[config.mk]
export PLATFORM = ihp-sg13g2
export DESIGN_NAME = scan_bus_bridge
export DESIGN_NICKNAME = d
export VERILOG_FILES = /design/src/rtl/scan_bus_bridge.sv
export SDC_FILE = /design/constraint.sdc
export NUM_CORES = 1
export LEC_CHECK = 0
export ABC_AREA = 1
export BUFFER_PORTS_ARGS = -buffer_cell sg13g2_buf_4
export CELL_PAD_IN_SITES_DETAIL_PLACEMENT = 2
export CELL_PAD_IN_SITES_GLOBAL_PLACEMENT = 2
export CORE_MARGIN = 20
export CORE_UTILIZATION = 44
export CTS_CLUSTER_SIZE = 5
export DETAILED_ROUTE_END_ITERATION = 10
export MAX_ROUTING_LAYER = Metal4
export PLACE_DENSITY = 0.92
export RECOVER_POWER = 100
export SKIP_LAST_GASP = 1
export SLEW_MARGIN = 20
export SYNTH_ARGS = -nofsm -noshare
export SYNTH_HDL_FRONTEND = slang
export SYNTH_SLANG_ARGS = --single-unit
[constraint.sdc]
create_clock -name clk -period 1.4 [get_ports clk]
set_input_delay 0.21 -clock clk [delete_from_list [all_inputs] [get_ports clk]]
set_output_delay 0.21 -clock clk [all_outputs]
set_load 0.02 [all_outputs]
[src/rtl/scan_bus_bridge.sv]
`default_nettype none
// ============================================================================
//  Module   : scan_bus_bridge
//  Purpose  : On-chip end of an 87-bit (default) synchronous scan chain that
//             launches single-beat bus reads/writes on each scan_id toggle.
//  Options  : SCAN_BUS_TIMEOUT_EN - abandon a request after TIMEOUT_CYCLES.
//  Revision : 1.0 - initial release
// ============================================================================
module scan_bus_bridge #(
    parameter int ADDR_W         = 20,
    parameter int DATA_W         = 32,
    parameter int SYNC_STAGES    = 2,
    parameter int TIMEOUT_CYCLES = 256
) (
    input  logic              clk,
    input  logic              rst_n,
    input  logic              scan_phi,
    input  logic              scan_phi_bar,
    input  logic              scan_data_in,
    input  logic              scan_load_chip,
    input  logic              scan_load_chain,
    output logic              scan_data_out,
    input  logic              scan_id,
    output logic              mem_req,
    output logic              mem_we,
    output logic [ADDR_W-1:0] mem_addr,
    output logic [DATA_W-1:0] mem_wdata,
    input  logic              mem_ack,
    input  logic [DATA_W-1:0] mem_rdata,
    output logic              busy
);

    localparam int CHAIN_L   = 2 + ADDR_W + 2 * DATA_W + 1;
    localparam int WDATA_LSB = 2 + ADDR_W;

    localparam logic [0:0] ST_IDLE = 1'b0;
    localparam logic [0:0] ST_REQ  = 1'b1;

    // Pad vector bit positions; edge-detected pads occupy the low four bits.
    localparam int P_PHI    = 0;
    localparam int P_PHIB   = 1;
    localparam int P_LCHIP  = 2;
    localparam int P_ID     = 3;
    localparam int P_DATA   = 4;
    localparam int P_LCHAIN = 5;

    logic [5:0]                   pad_in;
    logic [5:0]                   pad_s;
    logic [SYNC_STAGES-1:0][5:0]  sync_q, sync_d;
    logic [3:0]                   dly_q, dly_d;
    logic [3:0]                   edge_q, edge_d;

    logic                         phi_rise, phib_rise, lchip_rise, id_edge;

    logic                         master_q, master_d;
    logic [CHAIN_L-1:0]           chain_q, chain_d;
    logic                         sh_wen_q, sh_wen_d;
    logic                         sh_ren_q, sh_ren_d;
    logic [ADDR_W-1:0]            sh_addr_q, sh_addr_d;
    logic [DATA_W-1:0]            sh_wdata_q, sh_wdata_d;

    logic [0:0]                   state_q, state_d;
    logic                         mem_we_q, mem_we_d;
    logic [ADDR_W-1:0]            mem_addr_q, mem_addr_d;
    logic [DATA_W-1:0]            mem_wdata_q, mem_wdata_d;
    logic [DATA_W-1:0]            rdata_cap_q, rdata_cap_d;
    logic                         ready_cap_q, ready_cap_d;

    logic                         launch_wr, launch_rd, launch;
    logic                         timeout_hit;

    assign pad_in = {scan_load_chain, scan_data_in, scan_id,
                     scan_load_chip, scan_phi_bar, scan_phi};
    assign pad_s  = sync_q[SYNC_STAGES-1];

    // Edge pulses are registered, adding one cycle after the synchronizer.
    always_comb begin
        sync_d = {sync_q[SYNC_STAGES-2:0], pad_in};
        dly_d  = pad_s[3:0];
        edge_d = {pad_s[P_ID] ^ dly_q[P_ID], pad_s[2:0] & ~dly_q[2:0]};
    end

    assign phi_rise   = edge_q[P_PHI];
    assign phib_rise  = edge_q[P_PHIB];
    assign lchip_rise = edge_q[P_LCHIP];
    assign id_edge    = edge_q[P_ID];

    always_comb begin
        master_d   = master_q;
        chain_d    = chain_q;
        sh_wen_d   = sh_wen_q;
        sh_ren_d   = sh_ren_q;
        sh_addr_d  = sh_addr_q;
        sh_wdata_d = sh_wdata_q;
        if (phi_rise) begin
            master_d = pad_s[P_DATA];
        end
        if (phib_rise) begin
            if (pad_s[P_LCHAIN]) begin
                chain_d = {ready_cap_q, rdata_cap_q, sh_wdata_q, sh_addr_q, sh_ren_q, sh_wen_q};
            end else begin
                chain_d = {master_q, chain_q[CHAIN_L-1:1]};
            end
        end
        // Loads from the pre-update chain so a coincident shift does not leak in.
        if (lchip_rise) begin
            sh_wen_d   = chain_q[0];
            sh_ren_d   = chain_q[1];
            sh_addr_d  = chain_q[ADDR_W+1:2];
            sh_wdata_d = chain_q[WDATA_LSB +: DATA_W];
        end
    end

    assign launch_wr = id_edge & sh_wen_q;
    assign launch_rd = id_edge & ~sh_wen_q & sh_ren_q;
    assign launch    = launch_wr | launch_rd;

    // FSM: state register
    always_ff @(posedge clk) begin
        if (!rst_n) begin
            state_q <= ST_IDLE;
        end else begin
            state_q <= state_d;
        end
    end

    // FSM: next-state logic
    always_comb begin
        state_d = state_q;
        case (state_q)
            ST_IDLE: if (launch) state_d = ST_REQ;
            ST_REQ:  if (mem_ack || timeout_hit) state_d = ST_IDLE;
            default: state_d = ST_IDLE;
        endcase
    end

    // FSM: outputs
    always_comb begin
        mem_req = (state_q == ST_REQ);
        busy    = (state_q == ST_REQ);
    end

`ifdef SCAN_BUS_TIMEOUT_EN
    localparam int              TO_W          = $clog2(TIMEOUT_CYCLES + 1);
    localparam logic [TO_W-1:0] TO_LAST       = TO_W'(TIMEOUT_CYCLES - 1);
    localparam logic [DATA_W-1:0] TIMEOUT_RDATA = DATA_W'(32'hBAD0_0BAD);

    logic [TO_W-1:0] to_cnt_q, to_cnt_d;

    always_comb begin
        to_cnt_d = (state_q == ST_REQ) ? to_cnt_q + TO_W'(1) : '0;
    end

    always_ff @(posedge clk) begin
        if (!rst_n) begin
            to_cnt_q <= '0;
        end else begin
            to_cnt_q <= to_cnt_d;
        end
    end

    assign timeout_hit = (state_q == ST_REQ) && (to_cnt_q == TO_LAST) && !mem_ack;
`else
    assign timeout_hit = 1'b0;
    // TIMEOUT_CYCLES only shapes the timeout build.
    if (TIMEOUT_CYCLES < 1) begin : g_timeout_off
    end
`endif

    always_comb begin
        mem_we_d    = mem_we_q;
        mem_addr_d  = mem_addr_q;
        mem_wdata_d = mem_wdata_q;
        rdata_cap_d = rdata_cap_q;
        ready_cap_d = ready_cap_q;
        if (state_q == ST_IDLE && launch) begin
            mem_we_d    = launch_wr;
            mem_addr_d  = sh_addr_q;
            mem_wdata_d = launch_wr ? sh_wdata_q : '0;
            ready_cap_d = 1'b0;
        end
        if (state_q == ST_REQ) begin
            if (mem_ack) begin
                ready_cap_d = 1'b1;
                if (!mem_we_q) begin
                    rdata_cap_d = mem_rdata;
                end
            end else if (timeout_hit) begin
`ifdef SCAN_BUS_TIMEOUT_EN
                rdata_cap_d = TIMEOUT_RDATA;
`endif
            end
        end
    end

    always_ff @(posedge clk) begin
        if (!rst_n) begin
            sync_q      <= '0;
            dly_q       <= '0;
            edge_q      <= '0;
            master_q    <= 1'b0;
            chain_q     <= '0;
            sh_wen_q    <= 1'b0;
            sh_ren_q    <= 1'b0;
            sh_addr_q   <= '0;
            sh_wdata_q  <= '0;
            mem_we_q    <= 1'b0;
            mem_addr_q  <= '0;
            mem_wdata_q <= '0;
            rdata_cap_q <= '0;
            ready_cap_q <= 1'b0;
        end else begin
            sync_q      <= sync_d;
            dly_q       <= dly_d;
            edge_q      <= edge_d;
            master_q    <= master_d;
            chain_q     <= chain_d;
            sh_wen_q    <= sh_wen_d;
            sh_ren_q    <= sh_ren_d;
            sh_addr_q   <= sh_addr_d;
            sh_wdata_q  <= sh_wdata_d;
            mem_we_q    <= mem_we_d;
            mem_addr_q  <= mem_addr_d;
            mem_wdata_q <= mem_wdata_d;
            rdata_cap_q <= rdata_cap_d;
            ready_cap_q <= ready_cap_d;
        end
    end

    assign scan_data_out = chain_q[0];
    assign mem_we        = mem_we_q;
    assign mem_addr      = mem_addr_q;
    assign mem_wdata     = mem_wdata_q;

endmodule
`default_nettype wire

[ihp-sg13g2_excerpts/config.mk]
# Excerpt of ihp-sg13g2/config.mk
# The design's config.mk overrides what is set with ?=.
export DONT_USE_CELLS += \
sg13g2_lgcp_1 \
sg13g2_sighold \
sg13g2_slgcp_1 \
sg13g2_dfrbp_2
export MIN_ROUTING_LAYER    ?= Metal2
export MAX_ROUTING_LAYER    ?= Metal5
[ihp-sg13g2_excerpts/tech.lef]
# Excerpt of ihp-sg13g2/lef/sg13g2_tech.lef
LAYER Metal1
  TYPE ROUTING ;
  DIRECTION HORIZONTAL ;
  PITCH 0.42 ;
  WIDTH 0.16 ;
END Metal1
LAYER Metal2
  TYPE ROUTING ;
  DIRECTION VERTICAL ;
  PITCH 0.48 ;
  WIDTH 0.20 ;
END Metal2
LAYER Metal3
  TYPE ROUTING ;
  DIRECTION HORIZONTAL ;
  PITCH 0.42 ;
  WIDTH 0.20 ;
END Metal3
LAYER Metal4
  TYPE ROUTING ;
  DIRECTION VERTICAL ;
  PITCH 0.48 ;
  WIDTH 0.20 ;
END Metal4
LAYER Metal5
  TYPE ROUTING ;
  DIRECTION HORIZONTAL ;
  PITCH 0.42 ;
  WIDTH 0.20 ;
END Metal5
# Excerpt of ihp-sg13g2/lef/sg13g2_stdcell.lef
SITE CoreSite
  CLASS CORE ;
  SIZE 0.48 BY 3.78 ;
END CoreSite
[ihp-sg13g2_excerpts/setRC.tcl]
# Excerpt of ihp-sg13g2/setRC.tcl
# kohm/um and pF/um, for estimates until the routed wires are extracted.
set_layer_rc -layer Metal2 -resistance 2.53519E-03 -capacitance 1.69121E-04
set_layer_rc -layer Metal3 -resistance 1.54329E-03 -capacitance 1.82832E-04
set_layer_rc -layer Metal4 -resistance 6.31424E-04 -capacitance 1.66454E-04
set_layer_rc -layer Metal5 -resistance 6.84051E-04 -capacitance 8.57431E-05
set_wire_rc -signal -resistance 2.07259E-03 -capacitance 1.73072E-04
set_wire_rc -clock -resistance 2.48603E-03 -capacitance 1.44812E-04
[ihp-sg13g2_excerpts/cells.lib]
/* Excerpt of the cell library that the flow read, with its values unchanged. Cells: for some kinds
   of gate, the type with the most instances after synthesis. It also covers part of the worst setup
   path after synthesis. Delay tables are given for some arcs of that path, cut to the rows and
   columns near its slews and loads. Other cells, attributes and tables are omitted. */
/* ihp-sg13g2/lib/sg13g2_stdcell_typ_1p20V_25C.lib */
library (sg13g2_stdcell_typ_1p20V_25C) {
  delay_model : table_lookup;
  capacitive_load_unit (1,pf);
  leakage_power_unit : "1pW";
  time_unit : "1ns";
  voltage_unit : "1V";
  nom_temperature : 25;
  nom_voltage : 1.2;
  operating_conditions (sg13g2_stdcell_typ_1p20V_25C) {
    process : 1;
    temperature : 25;
    voltage : 1.2;
  }
  lu_table_template (TIMING_DELAY_7x7ds1) {
    variable_1 : input_net_transition;
    variable_2 : total_output_net_capacitance;
  }
  cell (sg13g2_a21oi_1) {
    area : 9.072;
    cell_leakage_power : 114.477;
    pin (Y) {
      direction : "output";
      function : "!((A1*A2)+B1)";
    }
    pin (A1) {
      direction : "input";
      capacitance : 0.00301392;
      rise_capacitance : 0.00298592;
      fall_capacitance : 0.00304192;
    }
    pin (A2) {
      direction : "input";
      capacitance : 0.00304949;
      rise_capacitance : 0.00309582;
      fall_capacitance : 0.00300316;
    }
    pin (B1) {
      direction : "input";
      capacitance : 0.00287829;
      rise_capacitance : 0.0029488;
      fall_capacitance : 0.00280779;
    }
  }
  cell (sg13g2_buf_8) {
    area : 23.5872;
    pin (X) {
      direction : "output";
      function : "A";
      timing () {
        related_pin : "A";
        timing_sense : positive_unate;
        timing_type : combinational;
        cell_rise (TIMING_DELAY_7x7ds1) {
          index_1 ("0.0186, 0.0966, 0.174");
          index_2 ("0.001, 0.1872");
          values ( \
            "0.0558704, 0.128711", \
            "0.0936785, 0.167695", \
            "0.118276, 0.194256" \
          );
        }
      }
    }
    pin (A) {
      direction : "input";
      capacitance : 0.00856578;
      rise_capacitance : 0.00870885;
      fall_capacitance : 0.00842272;
    }
  }
  cell (sg13g2_dfrbpq_1) {
    area : 48.9888;
    cell_leakage_power : 510.516;
    pin (Q) {
      direction : "output";
      function : "IQ";
      timing () {
        related_pin : "CLK";
        timing_sense : non_unate;
        timing_type : rising_edge;
        cell_rise (TIMING_DELAY_7x7ds1) {
          index_1 ("0.0186, 0.0966");
          index_2 ("0.039, 0.0648");
          values ( \
            "0.264872, 0.336742", \
            "0.303134, 0.374646" \
          );
        }
      }
    }
    pin (CLK) {
      direction : "input";
      capacitance : 0.00276968;
      rise_capacitance : 0.00296935;
      fall_capacitance : 0.00253673;
    }
    pin (D) {
      direction : "input";
      capacitance : 0.00141962;
      rise_capacitance : 0.00140953;
      fall_capacitance : 0.00142972;
    }
    pin (RESET_B) {
      direction : "input";
      capacitance : 0.00508666;
      rise_capacitance : 0.00509659;
      fall_capacitance : 0.00507838;
    }
    ff (IQ,IQN) {
      clear : "RESET_B'";
      clocked_on : "CLK";
      next_state : "D";
    }
  }
  cell (sg13g2_nand2_1) {
    area : 7.2576;
    cell_leakage_power : 81.2456;
    pin (Y) {
      direction : "output";
      function : "!(A*B)";
    }
    pin (A) {
      direction : "input";
      capacitance : 0.00288593;
      rise_capacitance : 0.00292764;
      fall_capacitance : 0.00284422;
    }
    pin (B) {
      direction : "input";
      capacitance : 0.00297812;
      rise_capacitance : 0.00309603;
      fall_capacitance : 0.0028602;
    }
  }
  cell (sg13g2_nand2_2) {
    area : 10.8864;
    pin (Y) {
      direction : "output";
      function : "!(A*B)";
      timing () {
        related_pin : "A";
        timing_sense : negative_unate;
        timing_type : combinational;
        cell_fall (TIMING_DELAY_7x7ds1) {
          index_1 ("0.0966, 0.174, 0.3294");
          index_2 ("0.001, 0.0468, 0.078");
          values ( \
            "0.0486642, 0.169885, 0.237191", \
            "0.0604594, 0.205843, 0.277278", \
            "0.0763355, 0.262417, 0.345925" \
          );
        }
      }
    }
    pin (A) {
      direction : "input";
      capacitance : 0.00559162;
      rise_capacitance : 0.00568422;
      fall_capacitance : 0.00549903;
    }
    pin (B) {
      direction : "input";
      capacitance : 0.00571313;
      rise_capacitance : 0.00595231;
      fall_capacitance : 0.00547395;
    }
  }
  cell (sg13g2_nor2_2) {
    area : 10.8864;
    pin (Y) {
      direction : "output";
      function : "!(A+B)";
      timing () {
        related_pin : "B";
        timing_sense : negative_unate;
        timing_type : combinational;
        cell_rise (TIMING_DELAY_7x7ds1) {
          index_1 ("0.0186, 0.0966, 0.174");
          index_2 ("0.0234, 0.039, 0.0648");
          values ( \
            "0.0993172, 0.144975, 0.219761", \
            "0.133242, 0.179925, 0.255235", \
            "0.161613, 0.212425, 0.289809" \
          );
        }
        cell_fall (TIMING_DELAY_7x7ds1) {
          index_1 ("0.0186, 0.0966, 0.174");
          index_2 ("0.001, 0.0234");
          values ( \
            "0.0197571, 0.0476104", \
            "0.0386333, 0.0870498", \
            "0.0485818, 0.112864" \
          );
        }
      }
    }
    pin (A) {
      direction : "input";
      capacitance : 0.00580332;
      rise_capacitance : 0.0057576;
      fall_capacitance : 0.00584904;
    }
    pin (B) {
      direction : "input";
      capacitance : 0.00560432;
      rise_capacitance : 0.00575112;
      fall_capacitance : 0.00545751;
    }
  }
  cell (sg13g2_o21ai_1) {
    area : 9.072;
    cell_leakage_power : 126.64;
    pin (Y) {
      direction : "output";
      function : "!((A1+A2)*B1)";
    }
    pin (A1) {
      direction : "input";
      capacitance : 0.00337155;
      rise_capacitance : 0.00346418;
      fall_capacitance : 0.00327892;
    }
    pin (A2) {
      direction : "input";
      capacitance : 0.0033406;
      rise_capacitance : 0.00352754;
      fall_capacitance : 0.00315366;
    }
    pin (B1) {
      direction : "input";
      capacitance : 0.00320963;
      rise_capacitance : 0.00329962;
      fall_capacitance : 0.00311964;
    }
  }
}
Word level (Yosys, flattened, before mapping)

Index checks and enable logic that the tools add are counted.

Reductions and logical operators: 2
Muxes and demuxes: 8
Bitwise gates (word level): 10

Operators with widths:

| kind                               | number |
|---|---|
| 87-bit 2-to-1 mux                  | 1 |
| 32-bit 2-to-1 mux                  | 1 |
| 1-bit 2-to-1 mux                   | 5 |
| 1-bit AND                          | 3 |
| 3-bit AND                          | 1 |
| 1-bit NOT                          | 3 |
| 3-bit NOT                          | 1 |
| 3-bit AND reduction                | 1 |
| 1-bit case mux with 2 select lines | 1 |
| 1-bit logical AND                  | 1 |
| 1-bit OR                           | 1 |
| 1-bit bitwise XOR                  | 1 |

Register bits after elaboration: 249

Logic depth before layout (Yosys ltp)

Depth after elaboration: 8
Gate-level depth with buffers: 8
Gate-level depth less buffers: 6

Worst setup path before layout

No wires, ideal clock.

Kind: reg-to-reg
Start: reg state_q (netlist: busy)
End: reg rdata_cap_q[10]
Path buffers: 2
Period minus slack after synthesis: 0.897 ns
Required time: 1.274 ns
Library setup time: 0.126 ns
Slack: 0.503 ns
Arrival: 0.772 ns
Cell stages (with the launch flop): 7
Cell sequence: dfrbpq_1 > nand2_2 > buf_4 > nor2_2 > buf_8 > nor2_2 > nor3_2

Cells in the longest elaborated chain, start to end: 1

RTL lines:

| item                                 | line | source |
|---|---|---|
| start: declaration                   | 62   | `logic [0:0] state_q, state_d;` |
| start signal: assignment             | 123  | `state_q <= state_d;` |
| 3-bit AND reduction (no source line) | n/a  |  |
| end signal: assignment               | 225  | `rdata_cap_q <= rdata_cap_d;` |
| end: declaration                     | 66   | `logic [DATA_W-1:0] rdata_cap_q, rdata_cap_d;` |

No other way between the ends.
A chain may end at the register's enable or synchronous reset.

Final worst setup path

Start: reg sync_q, in the netlist pad_s[5]
End: reg chain_q[62]

Cells in the longest elaborated chain, start to end: 1

RTL lines:

| item                     | line | source |
|---|---|---|
| start: declaration       | 49   | `logic [SYNC_STAGES-1:0][5:0] sync_q, sync_d;` |
| start signal: assignment | 213  | `sync_q <= sync_d;` |
| 87-bit 2-to-1 mux        | 99   | `if (pad_s[P_LCHAIN]) begin` |
| end signal: assignment   | 217  | `chain_q <= chain_d;` |
| end: declaration         | 56   | `logic [CHAIN_L-1:0] chain_q, chain_d;` |

No other way between the ends.

The excerpt's cells in the synthesized netlist

Cells by type:

| cell type                     | number | area of all instances (µm²) |
|---|---|---|
| dfrbpq_1                      | 249    | 12198.2 |
| a21oi_1                       | 232    | 2104.7 |
| nand2_1                       | 209    | 1516.8 |
| o21ai_1                       | 142    | 1288.2 |
| nor2_2                        | 34     | 370.1 |
| buf_8                         | 15     | 353.8 |
| nand2_2                       | 2      | 21.8 |
| types not in the excerpt (15) | 384    | 3815.7 |
| all cells                     | 1267   | 21669.4 |

Cell delays on the worst setup path before layout

No wires, ideal clock.

Kind: reg-to-reg
Clock arrival at the launching flip-flop: 0.0000 ns

Arc by arc:

| cell type | pins     | transitions  | input transition (ns) | output load (pF) | arc delay (ns) |
|---|---|---|---|---|---|
| dfrbpq_1  | CLK -> Q | rise -> rise | 0.0000                | 0.0428           | 0.2663 |
| nand2_2   | A -> Y   | rise -> fall | 0.1808                | 0.0036           | 0.0693 |
| buf_4     | A -> X   | fall -> fall | 0.0503                | 0.0181           | 0.0896 |
| nor2_2    | B -> Y   | fall -> rise | 0.0299                | 0.0321           | 0.1298 |
| buf_8     | A -> X   | rise -> rise | 0.1489                | 0.0575           | 0.1332 |
| nor2_2    | B -> Y   | rise -> fall | 0.0468                | 0.0054           | 0.0335 |
| nor3_2    | C -> Y   | fall -> rise | 0.0250                | 0.0014           | 0.0501 |

Arrival: 0.7718 ns
Required time: 1.2744 ns
Slack: 0.5026 ns

==> results.md <==
* Number of DRC markers after the initial detailed-route iteration at 631
* Max Cap Violations at 0
* Element type at the critical path start: register
* Mean routed wirelength per cell at 33.6 um
* Proportion of synthesized chip area in sequential cells at 0.563
* Minimum setup slack among reg-to-reg paths at 0.09 ns
* Final clock period utilization by the worst path at 0.937
* Vias per cell at 6.03
* Reg-to-reg endpoint: chain_q[62]$_SDFFE_PN0P_
* Post-synthesis cell area at 21700 um2
* Gate family responsible for the most delay along the worst path: buffers and inverters
* First-pass GRT wire length at 90100 um
* Die area at between 60000 and 70000 um2
* Worst min-delay path class: in2reg
* Std-Cell Rows at 58
* Number of antenna violations at the first check in global routing at 0
* Post-synth top area cell: sg13g2_dfrbpq_1
* Measured slew at the worst slew-check pin at 0.298 ns
* Stages on worst setup path at 5
* Average size of a mapped cell at 17.1 um2
* CP Capture Point: chain_q[62]$_SDFFE_PN0P_
* IO Pins at 97
* CTS H-tree depth at 3
* Power density over cell area at 721 nW/um2
* Worst IR Drop VDD at 47000 uV
* Slowest cell on crit path: sg13g2_dfrbpq_2
* Maximum clock frequency at 0.762 GHz
* Pins over their fanout limit at 0
* Final hold slack at between 0.04 and 0.05 ns
* Ys Warns at 1
* TAP cells at 0
* Crit path from: pad_s[5]$_SDFF_PN0_
* P&R area growth vs syn at 25.4%
* Placement-stage worst setup slack at 0.0909 ns
* Clk Latency, worst-skew pair at 0.33 ns
* Count of cells along the worst register-to-register path at 5
* Most area-consuming cells after synthesis: sg13g2_dfrbpq_1 (56%), sg13g2_a21oi_1 (9.7%), sg13g2_nand2_1 (7.0%)
* Area of the core region at 48600 um2
* Share of cells above drive strength 1 at 0.134
* Nets at 1774
* Run status: finished clean
* Crit path buffers/inverters at 3
* Count of port buffers added during placement at 96
* Mapped Cells at 1267
* Routed vias at 10478
* Clock buffers created by TritonCTS at a little under 60
* Unrepaired setup endpoints after global routing: yes
* Clock-pin slew reported for the worst setup and hold paths after clock tree synthesis at 0.02 ns
* Critical-path cell list: inv_4 > buf_1 > buf_1 > a21oi_1 > a21oi_1
* Placer congestion estimate at 0.616
* Total of flip-flops plus latches after synthesis at between 200 and 250
* Post-Route WL at ~60000 um
* Worst path max stage delay at 0.26 ns
* Number of buffers on the longest clock path at 3
* Critical Path AT at 1.48 ns
* Total DRC errors in the routed layout at 0
* Total global routing track utilization at 0.155
* Leakage at 1490 nW
* Clock root buffer: sg13g2_buf_8
* Kind of end point of the critical path: register
* Post-route setup slack at 0.0880 ns
* Drt first pass iters at 4
* Worst flop-to-flop path startpoint: pad_s[5]$_SDFF_PN0_
* Die boundary height at 262 um
* Overall die width at 262 um
* Number of global-route vias before repair at around 11000
* Crit path time final at 1.31 ns
* Post-route antenna net violation count at 0
* Placed wire-length estimate after detailed placement at 34800 um
* Final Skew at 0.00987 ns
* Area share of the leading cell type in the synthesized netlist at 0.563
* Initial Util at 0.446
* Maximum number of pins on one net before global-route repair at 9
* Max Transition Viols Final at 0
* Layout fillers at 2901
* Crit path required time at 1.57 ns
* Synth unique cells at 22
* Clock net sink count at 249
* Worst max-slew margin expressed relative to the limit at 0.881
* Top fanout value on the critical path at 8
* Antenna cells at 0
* Number of hold violations in the final report at 0
* Critical setup path kind: reg2reg
* TritonCTS clock tree: done
* Number of failing setup endpoints in the final timing report at 0
* Final global-route overflow total at 0
## power breakdown
part	total (W)	switching [W]	internal (W)
combinational	0.000660	0.000459	0.000201
clock	0.00899	0.00276	0.00623
sequential	0.00995	0.0000952	0.00986
total	0.0196	0.00331	0.0163
## state kept, by name, indices dropped and copies added (netlist names), 4 cells and up
name         count
mem_wdata       32
mem_addr        20
sync_d           6
sh_wdata_q      32
dly_q            4
rdata_cap_q     32
sh_addr_q       20
pad_s            6
edge_q           4
chain_q         87
## synthesized netlist by cell type
cell,count
sg13g2_o21ai_1,142
sg13g2_inv_1,75
sg13g2_tiehi,1
sg13g2_dfrbpq_1,249
sg13g2_nor3_1,35
sg13g2_nor2b_2,7
sg13g2_buf_8,15
sg13g2_nand2_1,209
sg13g2_nor2b_1,46
sg13g2_a21oi_1,232
sg13g2_buf_4,4
sg13g2_nor2_2,34
sg13g2_buf_16,6
sg13g2_nor2_1,6
sg13g2_buf_1,31
sg13g2_nand2b_2,34
sg13g2_nor3_2,30
sg13g2_inv_4,3
sg13g2_nand3_1,34
sg13g2_nand2_2,2
sg13g2_nand2b_1,19
sg13g2_buf_2,53
## cells by family (layout without fill, tap and decap cells)
| family | Yosys count | in the layout | synth area share |
|---|---|---|---|
| AOI/OAI and AO/OA | 374 | 374 | 0.157 |
| other | 1 | 249 | 0.000335 |
| DFF | 249 | 249 | 0.563 |
| buffers and inverters | 187 | 410 | 0.0845 |
| and+or+nand+nor | 456 | 456 | 0.196 |
## metrics by stage
step	cell area, um2	utilization	cells	setup TNS (ns)	power [W]
final	27200	0.559	1738	0	0.0196
after global routing	27200	0.559	1738	-0.00429	0.0200
after CTS	27500	0.566	1732	-0.0320	0.0196
after detailed placement	24800	0.509	1666	0	0.0106
after global placement	24800	0.509	1666	0	0.0106
after floorplan	23500	-	1515	0	0.0104
## how the worst min path moves through the flow
stage | cells after the start | slack, ns | endpoint | startpoint
finish | 3 | 0.04 | sync_d[6]$_SDFF_PN0_ | scan_phi
detailed placement | 1 | 0.24 | edge_q[0]$_SDFF_PN0_ | dly_q[0]$_SDFF_PN0_
CTS | 3 | 0.002 | sync_d[8]$_SDFF_PN0_ | scan_load_chip
global route | 3 | 0.007 | sync_d[9]$_SDFF_PN0_ | scan_id
floorplan | 1 | 0.22 | edge_q[0]$_SDFF_PN0_ | dly_q[0]$_SDFF_PN0_
global placement | 1 | 0.22 | edge_q[2]$_SDFF_PN0_ | dly_q[2]$_SDFF_PN0_
## layer usage
metal	track usage	wire length (um)	vias up
Metal1	-	-	5083
Metal2	0.322	35300	5175
Metal3	0.143	21300	220
Metal4	0.00397	1840	0
Metal5	-	0	-
## worst min-delay path: cells and delay by family
kind / cells / cell delay (ns)
buf+inv: 2 / 0.09
simple gates: 1 / 0.04
## cell usage in the layout (no fill, tap or decap), drive strengths merged
cell,n
buf,328
tiehi,249
dfrbpq,249
a21oi,232
nand2,211
o21ai,142
inv,79
nor3,65
nor2b,53
nand2b,53
nor2,40
nand3,34
dlygate4sd3,3
## final cells by class
type | instances | area [um2] | share of cell area
flip-flops and latches | 249 | 12200 | 0.449
multi-input cells | 830 | 7630 | 0.281
clock buffers | 65 | 2750 | 0.101
repair buffers | 266 | 2340 | 0.0861
tie cells | 249 | 1810 | 0.0665
inverters | 78 | 435 | 0.0160
clock inverters | 1 | 5.44 | 0.000200
## repair_timing
item,4_1_cts,5_1_grt
setup endpoints to repair,2,6
resized for setup,2,2
endpoints found under the hold margin,0,3
hold buffers,0,3
setup buffers,0,3
pin swaps,0,1
(Power assumes the default switching activity.)
